File: src/rtl/tdm_pkg.sv
// tdm_pkg: shared constants and state encoding for the TDM demux.
// Macro TDM_DEMUX_PARITY_EN selects the 17-slot frame with an even-parity slot.
package tdm_pkg;
  localparam int SLOTS = 16;
  localparam int SEL_W = 4;
`ifdef TDM_DEMUX_PARITY_EN
  localparam int FRAME_LEN = 17;
  localparam int CNT_W = 5;
`else
  localparam int FRAME_LEN = 16;
  localparam int CNT_W = 4;
`endif
  typedef enum logic {IDLE = 1'b0, RUN = 1'b1} state_t;
endpackage

File: src/rtl/dec4to16_en.sv
// dec4to16_en: 4-to-16 one-hot decoder with enable; bit i set when i_en and i_sel == i.
module dec4to16_en
  import tdm_pkg::*;
(
  input  logic [SEL_W-1:0] i_sel,
  input  logic             i_en,
  output logic [SLOTS-1:0] o_dec
);
  assign o_dec = i_en ? SLOTS'(1) << i_sel : '0;
endmodule

File: src/rtl/tdm_demux16.sv
// tdm_demux16: serial-to-parallel TDM demux, 16 slots aligned by a frame-sync marker.
// Macro TDM_DEMUX_PARITY_EN adds a 17th even-parity slot and the parity_err output.
module tdm_demux16
  import tdm_pkg::*;
(
  input  logic             Clock,
  input  logic             Reset,
  input  logic             en,
  input  logic             din,
  input  logic             sync,
  output logic [0:SLOTS-1] W,
  output logic             f_valid,
  output logic [SEL_W-1:0] S16,
`ifdef TDM_DEMUX_PARITY_EN
  output logic             parity_err,
`endif
  output logic             err
);
  state_t r_state, w_state_n;
  logic [CNT_W-1:0] r_cnt, w_cnt_n;
  logic [0:SLOTS-1] r_shadow, w_word;
  logic [SLOTS-1:0] w_dec;
  logic [SEL_W-1:0] w_sel;
  logic w_take, w_last, w_frame, w_bad, w_ok, w_wr;
  always_comb begin
    w_last = r_cnt == CNT_W'(FRAME_LEN - 1);
    w_take = en & (r_state == IDLE ? sync : (sync | (r_cnt != '0)));
    w_bad = en & (r_state == RUN) & (sync ? (r_cnt != '0) : (r_cnt == '0));
    w_frame = en & (r_state == RUN) & ~sync & w_last;
    w_state_n = (r_state == IDLE) ? ((en & sync) ? RUN : IDLE) : ((en & ~sync & (r_cnt == '0)) ? IDLE : RUN);
    w_cnt_n = ~w_take ? r_cnt : sync ? CNT_W'(1) : w_last ? '0 : r_cnt + CNT_W'(1);
    w_sel = sync ? '0 : r_cnt[SEL_W-1:0];
  end
`ifdef TDM_DEMUX_PARITY_EN
  assign w_wr = w_take & (sync | ~r_cnt[SEL_W]);
  assign w_word = r_shadow;
  assign w_ok = ~^{r_shadow, din};
`else
  assign w_wr = w_take;
  // the last slot bypasses the shadow so the frame lands on the same edge as its final bit
  assign w_word = w_dec[SLOTS-1] ? {r_shadow[0:SLOTS-2], din} : r_shadow;
  assign w_ok = 1'b1;
`endif
  dec4to16_en u_dec (.i_sel(w_sel), .i_en(w_wr), .o_dec(w_dec));
  assign S16 = r_cnt[SEL_W-1:0];
  always_ff @(posedge Clock) begin
    if (Reset) begin
      r_state <= IDLE;
      r_cnt <= '0;
      r_shadow <= '0;
      W <= '0;
      f_valid <= 1'b0;
      err <= 1'b0;
    end else begin
      r_state <= w_state_n;
      r_cnt <= w_cnt_n;
      for (int i = 0; i < SLOTS; i++) if (w_dec[i]) r_shadow[i] <= din;
      if (w_frame & w_ok) W <= w_word;
      f_valid <= w_frame & w_ok;
      err <= w_bad;
    end
  end
`ifdef TDM_DEMUX_PARITY_EN
  always_ff @(posedge Clock) parity_err <= ~Reset & w_frame & ~w_ok;
`endif
endmodule

File: config.mk
export PLATFORM = asap7
export DESIGN_NAME = tdm_demux16
export DESIGN_NICKNAME = d
export VERILOG_FILES = /design/src/rtl/tdm_pkg.sv /design/src/rtl/dec4to16_en.sv /design/src/rtl/tdm_demux16.sv
export SDC_FILE = /design/constraint.sdc
export NUM_CORES = 1
export LEC_CHECK = 0
export BUFFER_PORTS_ARGS = -buffer_cell BUFx2_ASAP7_75t_R
export CAP_MARGIN = 20
export CORE_ASPECT_RATIO = 0.6
export CORE_MARGIN = 1
export CORE_UTILIZATION = 45
export CORNER = TC
export CTS_BUF_LIST = BUFx4_ASAP7_75t_R BUFx8_ASAP7_75t_R
export CTS_CLUSTER_SIZE = 8
export DETAILED_ROUTE_END_ITERATION = 12
export PLACE_DENSITY_LB_ADDON = 0.25
export SKIP_LAST_GASP = 1
export SYNTH_ARGS = -nofsm -noshare
export SYNTH_HDL_FRONTEND = slang
export SYNTH_SLANG_ARGS = --single-unit
File: constraint.sdc
# times in ps, capacitances in fF
create_clock -name Clock -period 250 [get_ports Clock]
set_clock_uncertainty 20 [all_clocks]
set_input_delay 62.5 -clock Clock [delete_from_list [all_inputs] [get_ports Clock]]
set_output_delay 62.5 -clock Clock [all_outputs]
set_load 0.5 [all_outputs]
==> summary.md, run 1 <==
| Metric | Value |
|---|---|
| Worst skew pair latency | `56 ps` |
| Seq cells post-synth | `38` |
| Crit path from | `S16[2]$_SDFFE_PP0P_` |
| Final period util | `105%` |
| Root buffer cell | `BUFx4` |
| Total Routing Usage GR | `7.15%` |
| Peak VDD IR | `4980 uV` |
| Die Area | `95.8 um2` |
| Critical Path Start Type | `flip-flop` |
| Hold Vio Cnt, Final | `0` |
| DR WL/cell | `1.75 um` |
| Hold_ws | `17.4 ps` |
| Area growth from synthesis to layout | `25.8%` |
| Status | `finished with violations` |
| Total CTS buffers | `5` |
| Unrepaired setup endpoints after global routing | `true` |
| Fin worst setup slack | `-13.4 ps` |
| IO buf count | `26` |
| Synth warn | `1` |
| Syn Std Cell Area | `26.9 um2` |
| Routed WL | `549 um` |
| CTS Sinks | `38` |
| # diodes | `0` |
| Sequential element share of the synthesized area | `41.1%` |
| R2R Path Start | `S16[2]$_SDFFE_PP0P_` |
| Share of the synthesized area in the top cell type | `41.1%` |
| # fillers | `298` |
| Synth async-reset ratio | `0%` |
| First-pass GRT wire length | `899 um` |
| Vias | `2101` |
| First-pass DRT Iterations | `4` |
| Post-route ant nets | `0` |
| Die width | `12.0 um` |
| Synth area leaders | `DFFHQNx1 41%, OA211x2 10%, NAND2x1 7.5%, INVx1 6.7%, OA21x2 4.5%` |
| Starting density of the core | `47.8%` |
| CTS tree | `built` |
| Top post-synthesis cells by count | `41 x INVx1, 38 x DFFHQNx1, 24 x OA211x2` |
| Maximum number of pins on one net before global-route repair | `33` |
| Routed vias/inst | `6.71` |
| Ratio of cells with drive above 1 in the final layout | `44.3%` |
| Initial DRC count | `82` |
| Synth area leader | `DFFHQNx1` |
| Most frequent cell after synthesis | `INVx1` |
| CP required | `275 ps` |
| H-tree Lvls | `2` |
| Leakage | `36.9 nW` |
| Power per cell area | `9690 nW/um2` |
| Final net count | `275` |
| I/O Pins | `27` |
| FF-to-FF setup slack | `-13 ps` |
| Max Cap Viol | `0` |
| Final setup fails | `21` |
| Netlist cell types | `25` |
| CTS clk-pin slew, worst paths | `23 ps` |
| Die Span Y | `7.99 um` |
| Std cell rows | `21` |
| Grt ovf | `0` |
| Mapped Cells | `221` |
| Clock buffer depth | `2` |
| # hold bufs at CTS | `0` |
| Post-route cell area | `33.9 um2` |
| Vias in the first global route | `1897` |
| Mean Syn Cell Area | `0.122 um2` |
| Crit-path max FO | `13` |
| Worst hold path class | `in2reg` |
| Core area | `56.3 um2` |
| Top_reg_cell synth | `DFFHQNx1` |
| Net count after synthesis | `226` |
| Final Max Slew Viols | `0` |
| Worst Max-Slew Pin Slew | `71.4 ps` |
| Dpl hpwl | `370 um` |
| Crit end category | `flip-flop` |
| Max Clk Rate | `3800 MHz` |
| Dpl cell area | `30.5 um2` |
| Critical path class | `reg2reg` |
| Worst EP arrival | `288 ps` |
| Violations in the final reports | `negative setup slack` |
| RD Place Congestion | `0.513` |
| # DRC | `0` |
| Period minus WS final | `263 ps` |
| Rel. slew slack | `77.7%` |
| Worst Hold Launch | `Reset` |
cell families after synthesis:
kind of cell              count (synthesis)  share of synthesized area, %
DFF                                      38                          41.1
buffers and inverters                    59                          12.8
and+or+nand+nor                          76                          26.5
xor gates and xnor gates                  1                         0.595
AOI/OAI and AO/OA                        47                          19.0
layer usage:
layer / GRT usage (%) / wire length [um] / share of wire [%]
M2: 18.3 / 243 / 44
M4: 2.31 / 53 / 9.7
M3: 12.7 / 239 / 44
M5: 1.68 / 12 / 2.2
M6: 0 / 0 / 0
M7: 0 / 0 / 0
worst max-delay path: stages, from the launching register on:
cell      delay (ps)
DFFHQNx1          62
OR3x1             38
OR5x1             58
BUFx6f            28
NAND2x1           13
OA211x2           27
stage by stage:
stage / instances / TNS, ps / power (W) / util (%) / worst slack, ps
global placement: 292 / -177 / 0.000215 / 54.2 / -12.0
detailed placement: 292 / -224 / 0.000215 / 54.2 / -12.9
floorplan: 221 / -120 / 0.000208 / - / -13.3
global route: 313 / -231 / 0.000338 / 60.2 / -16.4
finish: 313 / -171 / 0.000328 / 60.2 / -13.4
CTS: 313 / -156 / 0.000329 / 59.7 / -11.2
power breakdown:
part           switching, W  total (W)  internal (W)
clock network     0.0000618   0.000114     0.0000525
registers       0.000000713   0.000181      0.000180
logic             0.0000180  0.0000334     0.0000154
total             0.0000805   0.000328      0.000248
final cells by class:
type,instances,area (um2),share of cell area (%)
multi-input combinational,124,12.9,38.1
sequential,38,11.1,32.7
tap,42,1.22,3.61
timing repair buffer,59,5.77,17.0
clock buffer,6,0.685,2.02
clock inverter,2,0.146,0.430
inverter,42,2.08,6.15
worst paths after layout:
kind / end / cells after the start
min reg2reg: W[12]$_SDFFE_PP0P_ / 2
max reg2reg: W[8]$_SDFFE_PP0P_ / 5
max: W[8]$_SDFFE_PP0P_ / 5
min: S16[1]$_SDFFE_PP0P_ / 3
timing repair:
item                                    CTS  global route
setup buffers                            14             1
pin swaps                                 9             7
gates resized for setup                  31             5
endpoints found under the setup margin   23            27
sequential cells by signal, indices dropped and copies added, names as in the netlist:
name / cells
W: 16
S16: 4
err: 1
r_shadow: 15
f_valid: 1
r_state: 1
placed cells by master, fill, tap and decap left out, types with 2 or more instances in the layout:
master | Yosys | final
DFFHQNx1 | 38 | 38
INVx1 | 41 | 37
OA211x2 | 24 | 24
NAND2x1 | 23 | 23
BUFx3 | 3 | 23
BUFx2 | 11 | 22
BUFx6f | 1 | 13
OA21x2 | 12 | 12
OR3x1 | 8 | 8
AND3x1 | 8 | 8
OR4x1 | 8 | 8
NOR2x1 | 8 | 6
AO21x1 | 6 | 6
AND2x2 | 5 | 5
BUFx4 | 0 | 5
INVx4 | 0 | 4
OR5x1 | 4 | 4
AND4x1 | 5 | 4
AND5x1 | 6 | 4
AOI21x1 | 3 | 3
INVx5 | 0 | 2
NOR2x2 | 0 | 2
AND5x2 | 0 | 2
Note: power is estimated with default switching activity, not from simulation.
==> run 2, diff against run 1 <==
--- a/constraint.sdc
+++ b/constraint.sdc
@@ -5,2 +5,2 @@
 set_output_delay 62.5 -clock Clock [all_outputs]
-set_load 0.5 [all_outputs]
+set_load 2 [all_outputs]
==> run 2 against run 1 <==
The run still ends with negative setup slack unresolved. Sequential cell count did not move. Cell count grew 0.64%. Die area unchanged. Critical path depth unchanged. First-iteration DRC count is 40% lower. Worst setup slack barely moved. Combinational power hardly changed. Worst hold slack improved by 0.63 ps. Non-clock buffer count grew 2. Power about the same. Sequential share of layout area down 0.17 points. Routed wire length is 0.91% higher.
==> summary.md, run 2 (synthesis gave the netlist of run 1 again) <==
| Metric | Value |
|---|---|
| RR Endpoint | `W[8]$_SDFFE_PP0P_ (unchanged)` |
| Crit-path max FO | `13 (unchanged)` |
| Rel. slew slack | `79.1% (was 77.7%)` |
| Leading cell type in the layout, fill and taps excluded | `DFFHQNx1 (unchanged)` |
| I/O Pins | `27 (unchanged)` |
| Comb power frac | `10.2% (about the same)` |
| Peak VDD IR | `5070 uV (was 4980 uV)` |
| Unrepaired setup endpoints after global routing | `true (unchanged)` |
| Final period util | `105% (about the same)` |
| Hold Vio Cnt, Final | `0 (unchanged)` |
| Maximum number of pins on one net before global-route repair | `33 (unchanged)` |
| Initial DRC count | `49 (was 82)` |
| Period minus WS final | `263 ps (about the same)` |
| Dpl hpwl | `370 um (unchanged)` |
| Clock buffer depth | `2 (unchanged)` |
| Worst Setup EP | `W[8]$_SDFFE_PP0P_ (unchanged)` |
| CTS clk-pin slew, worst paths | `23 ps (about the same)` |
| Fin worst setup slack | `-13.4 ps (about the same)` |
| Final net count | `277 (was 275)` |
| Max FFs per register | `16 (unchanged)` |
| Final setup fails | `21 (unchanged)` |
| Routed vias/inst | `6.69 (was 6.71)` |
| Die Span Y | `7.99 um (unchanged)` |
| RD Place Congestion | `0.513 (unchanged)` |
| Critical Path Start Type | `flip-flop (unchanged)` |
| Number of cells on the critical path | `5 (unchanged)` |
| H-tree Lvls | `2 (unchanged)` |
| Total Routing Usage GR | `7.16% (was 7.15%)` |
| CP required | `275 ps (about the same)` |
| Crit-path slowest cell | `DFFHQNx1 (unchanged)` |
| Pint | `0.000248 W (about the same)` |
| # DRC | `0 (unchanged)` |
| Std cell rows | `21 (unchanged)` |
| FF-to-FF setup slack | `-13 ps (about the same)` |
| Routed WL | `554 um (was 549 um)` |
| Post-route cell area | `34.1 um2 (was 33.9 um2)` |
| Worst path cell trace | `OR3x1, OR5x1, BUFx6f, NAND2x1, OA211x2 (unchanged)` |
| Switching part of the total | `24.5% (about the same)` |
| Crit end category | `flip-flop (unchanged)` |
| DR WL M4 | `50 um (was 53 um)` |
| Area growth from synthesis to layout | `26.5% (was 25.8%)` |
| CTS Sinks | `38 (unchanged)` |
| M3 WL | `244 um (was 239 um)` |
| Ratio of cells with drive above 1 in the final layout | `44.3% (about the same)` |
| IO buf count | `26 (unchanged)` |
| Most flop-heavy register | `W (unchanged)` |
| Pwr Total | `0.000329 W (was 0.000328 W)` |
| Final Core Density | `60.5% (was 60.2%)` |
| Grt ovf | `0 (unchanged)` |
| Register-to-Register Path Depth | `5 (unchanged)` |
| Max stage delay on crit path | `62 ps (about the same)` |
| Total CTS buffers | `5 (unchanged)` |
| Psw | `0.0000806 W (was 0.0000805 W)` |
| Violations in the final reports | `negative setup slack (unchanged)` |
| Critical path class | `reg2reg (unchanged)` |
| Worst skew pair latency | `56 ps (about the same)` |
| Vias in the first global route | `1921 (was 1897)` |
| CP delay by family, top | `simple AND/OR/NAND/NOR gates (unchanged)` |
| Sequential power share | `55.0% (about the same)` |
| Wl on M2 | `248 um (was 243 um)` |
| First-pass GRT wire length | `898 um (was 899 um)` |
| R2R Path Start | `S16[2]$_SDFFE_PP0P_ (unchanged)` |
| Vias | `2106 (was 2101)` |
| Starting density of the core | `47.8% (unchanged)` |
| Leakage | `37.8 nW (was 36.9 nW)` |
| Worst hold path class | `in2reg (unchanged)` |
| Worst Max-Slew Pin Slew | `67.0 ps (was 71.4 ps)` |
| DR WL/cell | `1.76 um (was 1.75 um)` |
| Worst EP arrival | `288 ps (about the same)` |
| Clock share of power | `34.7% (was 34.8%)` |
| Bufs and invs on worst path | `1 (unchanged)` |
| Core area | `56.3 um2 (unchanged)` |
| Status | `finished with violations (unchanged)` |
| Power per cell area | `9640 nW/um2 (was 9690 nW/um2)` |
| Max Clk Rate | `3800 MHz (about the same)` |
| Highest metal used | `M5 (unchanged)` |
| Most frequent cells in the layout | `38 x DFFHQNx1, 37 x INVx1, 24 x OA211x2 (unchanged)` |
| Root buffer cell | `BUFx4 (unchanged)` |
| Final Max Slew Viols | `0 (unchanged)` |
| Post-route ant nets | `0 (unchanged)` |
| CTS tree | `built (unchanged)` |
| Crit path from | `S16[2]$_SDFFE_PP0P_ (unchanged)` |
| Die Area | `95.8 um2 (unchanged)` |
| Dpl cell area | `30.5 um2 (unchanged)` |
| Max Cap Viol | `0 (unchanged)` |
| First-pass DRT Iterations | `4 (unchanged)` |
| Die width | `12.0 um (unchanged)` |
| # diodes | `0 (unchanged)` |
[run 2: repair_timing]
action / CTS / global route
hold buffers: 0 / 0
setup buffers: 15 / 2
pin swaps: 9 / 7
resized for setup: 38 / 2
hold endpoints to repair: 0 / 0
setup endpoints to repair: 23 / 27
[run 2: worst reg2reg max path: stages, from the launching register on]
cell and delay [ps]:
DFFHQNx1 62, OR3x1 38, OR5x1 58, BUFx6f 28, NAND2x1 19, OA211x2 27
[run 2: how the worst min path moves through the flow]
stage,start,to,depth (start not counted)
CTS,Reset,S16[1]$_SDFFE_PP0P_,3
global placement,r_shadow[13]$_SDFFE_PP0P_,r_shadow[13]$_SDFFE_PP0P_,2
global route,Reset,S16[1]$_SDFFE_PP0P_,3
detailed placement,W[15]$_SDFFE_PP0P_,W[15]$_SDFFE_PP0P_,2
floorplan,r_shadow[13]$_SDFFE_PP0P_,r_shadow[13]$_SDFFE_PP0P_,2
finish,Reset,S16[1]$_SDFFE_PP0P_,3
[run 2: power by group through the flow]
stage | Clock (W) | Combinational, W | Sequential, W
after floorplan | 0 | 0.0000200 | 0.000189
after global placement | 0 | 0.0000266 | 0.000188
after detailed placement | 0 | 0.0000267 | 0.000188
after CTS | 0.000116 | 0.0000328 | 0.000181
after global routing | 0.000123 | 0.0000349 | 0.000181
final | 0.000114 | 0.0000337 | 0.000181
[run 2: per-stage QoR]
stage / cells / hold slack (ps) / setup WS, ps / setup TNS [ps]
finish: 315 / 18.0 / -13.4 / -168
CTS: 314 / 17.7 / -11.2 / -159
floorplan: 221 / 43.7 / -13.3 / -120
detailed placement: 292 / 47.1 / -12.9 / -224
global placement: 292 / 46.2 / -12.0 / -177
global route: 315 / 16.9 / -17.3 / -251
[run 2: layer usage]
layer  track usage, %  vias to the layer above
M1                  -                      850
M2               18.5                     1117
M3               12.6                      117
M4               2.31                       22
M5               1.72                        0
M6                  0                        0
M7                  0                        -
[run 2: area by class of cell]
| class | count | area (um2) |
|---|---|---|
| clock buffer | 6 | 0.685 |
| fill | 300 | 22.3 |
| inverter | 42 | 2.08 |
| tap | 42 | 1.22 |
| clock inverter | 2 | 0.146 |
| timing repair buffer | 61 | 6.07 |
| multi-input combinational | 124 | 12.8 |
| sequential | 38 | 11.1 |
==> run 3, diff against run 2 <==
- PLACE_DENSITY: unset -> 0.77
- PLACE_DENSITY_LB_ADDON: 0.25 -> unset
- SETUP_SLACK_MARGIN: unset -> 40.0
==> run 3 against run 2 <==
The run still ends with negative setup slack unresolved. Worst hold slack improved by 1.7 ps. Routed wire length increased by 3.2%. Clock power decreased by 4%. Critical path type unchanged. Worst setup slack got worse by 3.9 ps. Final area increased by 9.4%. Global-route usage increased by 0.14 points. Maximum frequency decreased by 1.4%. Highest routed layer unchanged. Non-clock buffer count increased by 19. Sequential power about the same. Via count increased by 4.4%. Critical path depth unchanged. Register-to-register slack got worse by 4 ps.
==> summary.md, run 3 (synthesis gave the netlist of run 1 again) <==
| Metric | Value |
|---|---|
| Crit-path max FO | `27 (was 13)` |
| First-pass GRT wire length | `911 um (was 898 um)` |
| Worst skew pair latency | `56 ps (about the same)` |
| RD Place Congestion | `0.537 (was 0.513)` |
| Std cell rows | `21 (unchanged)` |
| M3 WL | `250 um (was 244 um)` |
| Final Max Slew Viols | `0 (unchanged)` |
| # DRC | `0 (unchanged)` |
| Leakage | `45.1 nW (was 37.8 nW)` |
| Power per cell area | `8790 nW/um2 (was 9640 nW/um2)` |
| Sequential power share | `55.2% (was 55.0%)` |
| Psw | `0.0000786 W (was 0.0000806 W)` |
| Clock share of power | `33.5% (was 34.7%)` |
| CTS tree | `built (unchanged)` |
| Rel. slew slack | `74.3% (was 79.1%)` |
| Dpl cell area | `30.5 um2 (about the same)` |
| Final period util | `107% (was 105%)` |
| Max Cap Viol | `0 (unchanged)` |
| CTS Sinks | `38 (unchanged)` |
| Dpl hpwl | `374 um (was 370 um)` |
| Violations in the final reports | `negative setup slack (unchanged)` |
| Core area | `56.3 um2 (unchanged)` |
| Worst Max-Slew Pin Slew | `82.4 ps (was 67.0 ps)` |
| Unrepaired setup endpoints after global routing | `true (unchanged)` |
| Critical Path Start Type | `flip-flop (unchanged)` |
| DR WL/cell | `1.72 um (was 1.76 um)` |
| Peak VDD IR | `4060 uV (was 5070 uV)` |
| First-pass DRT Iterations | `3 (was 4)` |
| Die width | `12.0 um (unchanged)` |
| Die Area | `95.8 um2 (unchanged)` |
| Setup TNS | `-175 ps (was -168 ps)` |
| Vias | `2199 (was 2106)` |
| Final net count | `296 (was 277)` |
| Crit end category | `flip-flop (unchanged)` |
| Maximum number of pins on one net before global-route repair | `28 (was 33)` |
| Fin worst setup slack | `-17.2 ps (was -13.4 ps)` |
| Final setup fails | `22 (was 21)` |
| Comb power frac | `11.3% (was 10.2%)` |
| Critical path class | `reg2reg (unchanged)` |
| Max FFs per register | `16 (unchanged)` |
| Worst hold path class | `in2reg (unchanged)` |
| Routed vias/inst | `6.60 (was 6.69)` |
| Pint | `0.000249 W (was 0.000248 W)` |
| Most frequent cells in the layout | `56 x BUFx3, 37 x DFFHQNx1, 36 x INVx1 (was 38 x DFFHQNx1, 37 x INVx1, 24 x OA211x2)` |
| Starting density of the core | `47.8% (unchanged)` |
| CTS clk-pin slew, worst paths | `22 ps (was 23 ps)` |
| Root buffer cell | `BUFx4 (unchanged)` |
| Vias in the first global route | `1914 (was 1921)` |
| Grt ovf | `0 (unchanged)` |
| Initial DRC count | `65 (was 49)` |
| I/O Pins | `27 (unchanged)` |
| IO buf count | `26 (unchanged)` |
| Switching part of the total | `24.0% (was 24.5%)` |
| Total CTS buffers | `5 (unchanged)` |
| Die Span Y | `7.99 um (unchanged)` |
| Status | `finished with violations (unchanged)` |
| # diodes | `0 (unchanged)` |
| Ratio of cells with drive above 1 in the final layout | `50.5% (was 44.3%)` |
| Wl on M2 | `249 um (was 248 um)` |
| Post-route ant nets | `0 (unchanged)` |
| Period minus WS final | `267 ps (was 263 ps)` |
| Post-route cell area | `37.3 um2 (was 34.1 um2)` |
| Routed WL | `572 um (was 554 um)` |
| Area growth from synthesis to layout | `38.4% (was 26.5%)` |
| Worst EP arrival | `292 ps (was 288 ps)` |
| Hold Vio Cnt, Final | `0 (unchanged)` |
| Total Routing Usage GR | `7.30% (was 7.16%)` |
| Most flop-heavy register | `W (unchanged)` |
| H-tree Lvls | `2 (unchanged)` |
| CP required | `274 ps (was 275 ps)` |
| Leading cell type in the layout, fill and taps excluded | `BUFx3 (was DFFHQNx1)` |
| Max Clk Rate | `3740 MHz (was 3800 MHz)` |
| DR WL M4 | `58 um (was 50 um)` |
| Clock buffer depth | `2 (unchanged)` |
## run 3: cell types whose count changed in the layout (fill, tap and decap cells not counted), sizes merged
cell	delta
BUF	+19
INV	-1
## run 3: per-stage QoR
stage	hold WS, ps	total power (W)	setup WS (ps)	util (%)	std cells
after global routing	17.9	0.000335	-21.9	66.2	333
after detailed placement	47.4	0.000216	-13.6	54.1	290
after floorplan	43.7	0.000210	-13.1	-	221
after global placement	47.3	0.000216	-12.7	54.1	290
after CTS	18.3	0.000325	-8.60	62.2	321
final	19.7	0.000328	-17.2	66.2	333
## run 3: per-layer routing
metal | GRT usage (%) | up-vias | share of wire, %
M7 | 0 | - | 0
M6 | 0 | 0 | 0
M3 | 12.4 | 133 | 44
M2 | 18.6 | 1161 | 44
M1 | - | 887 | -
M5 | 2.28 | 0 | 2.4
M4 | 2.68 | 18 | 10
## run 3: what timing repair did
item / in CTS / in global routing
pin swaps: 13 / 13
setup buffers: 24 / 12
hold buffers: 0 / 0
setup endpoints to repair: 57 / 59
hold endpoints to repair: 0 / 0
gates resized for setup: 53 / 21
## run 3: worst paths after layout
check / slack [ps] / start / depth (start not counted) / end
worst min-delay path: 20 / Reset / 3 / S16[3]$_SDFFE_PP0P_
worst min register to register: 48 / W[9]$_SDFFE_PP0P_ / 2 / W[9]$_SDFFE_PP0P_
worst max register to register: -17 / S16[2]$_SDFFE_PP0P_ / 5 / W[0]$_SDFFE_PP0P_
worst max-delay path: -17 / S16[2]$_SDFFE_PP0P_ / 5 / W[0]$_SDFFE_PP0P_
## run 3: cell type report
type                       instances  area, um2
fill                             280       19.1
multi-input combinational        124       13.5
sequential                        38       11.1
timing repair buffer              80       8.51
inverter                          42       2.14
tap                               42       1.22
clock buffer                       6      0.685
clock inverter                     1     0.0729
## run 3: power by group through the flow
stage          clock, W  sequential (W)  combinational [W]
2_1_floorplan         0        0.000189          0.0000213
3_3_place_gp          0        0.000188          0.0000272
3_5_place_dp          0        0.000188          0.0000274
4_1_cts        0.000111        0.000181          0.0000333
5_1_grt        0.000116        0.000181          0.0000382
6_report       0.000110        0.000181          0.0000369
## run 3: worst max-delay path: stages (launching register included)
cell and delay, ps:
DFFHQNx1 60, OR3x1 36, OR5x1 51, BUFx10 30, NAND2x1 19, OA211x2 29
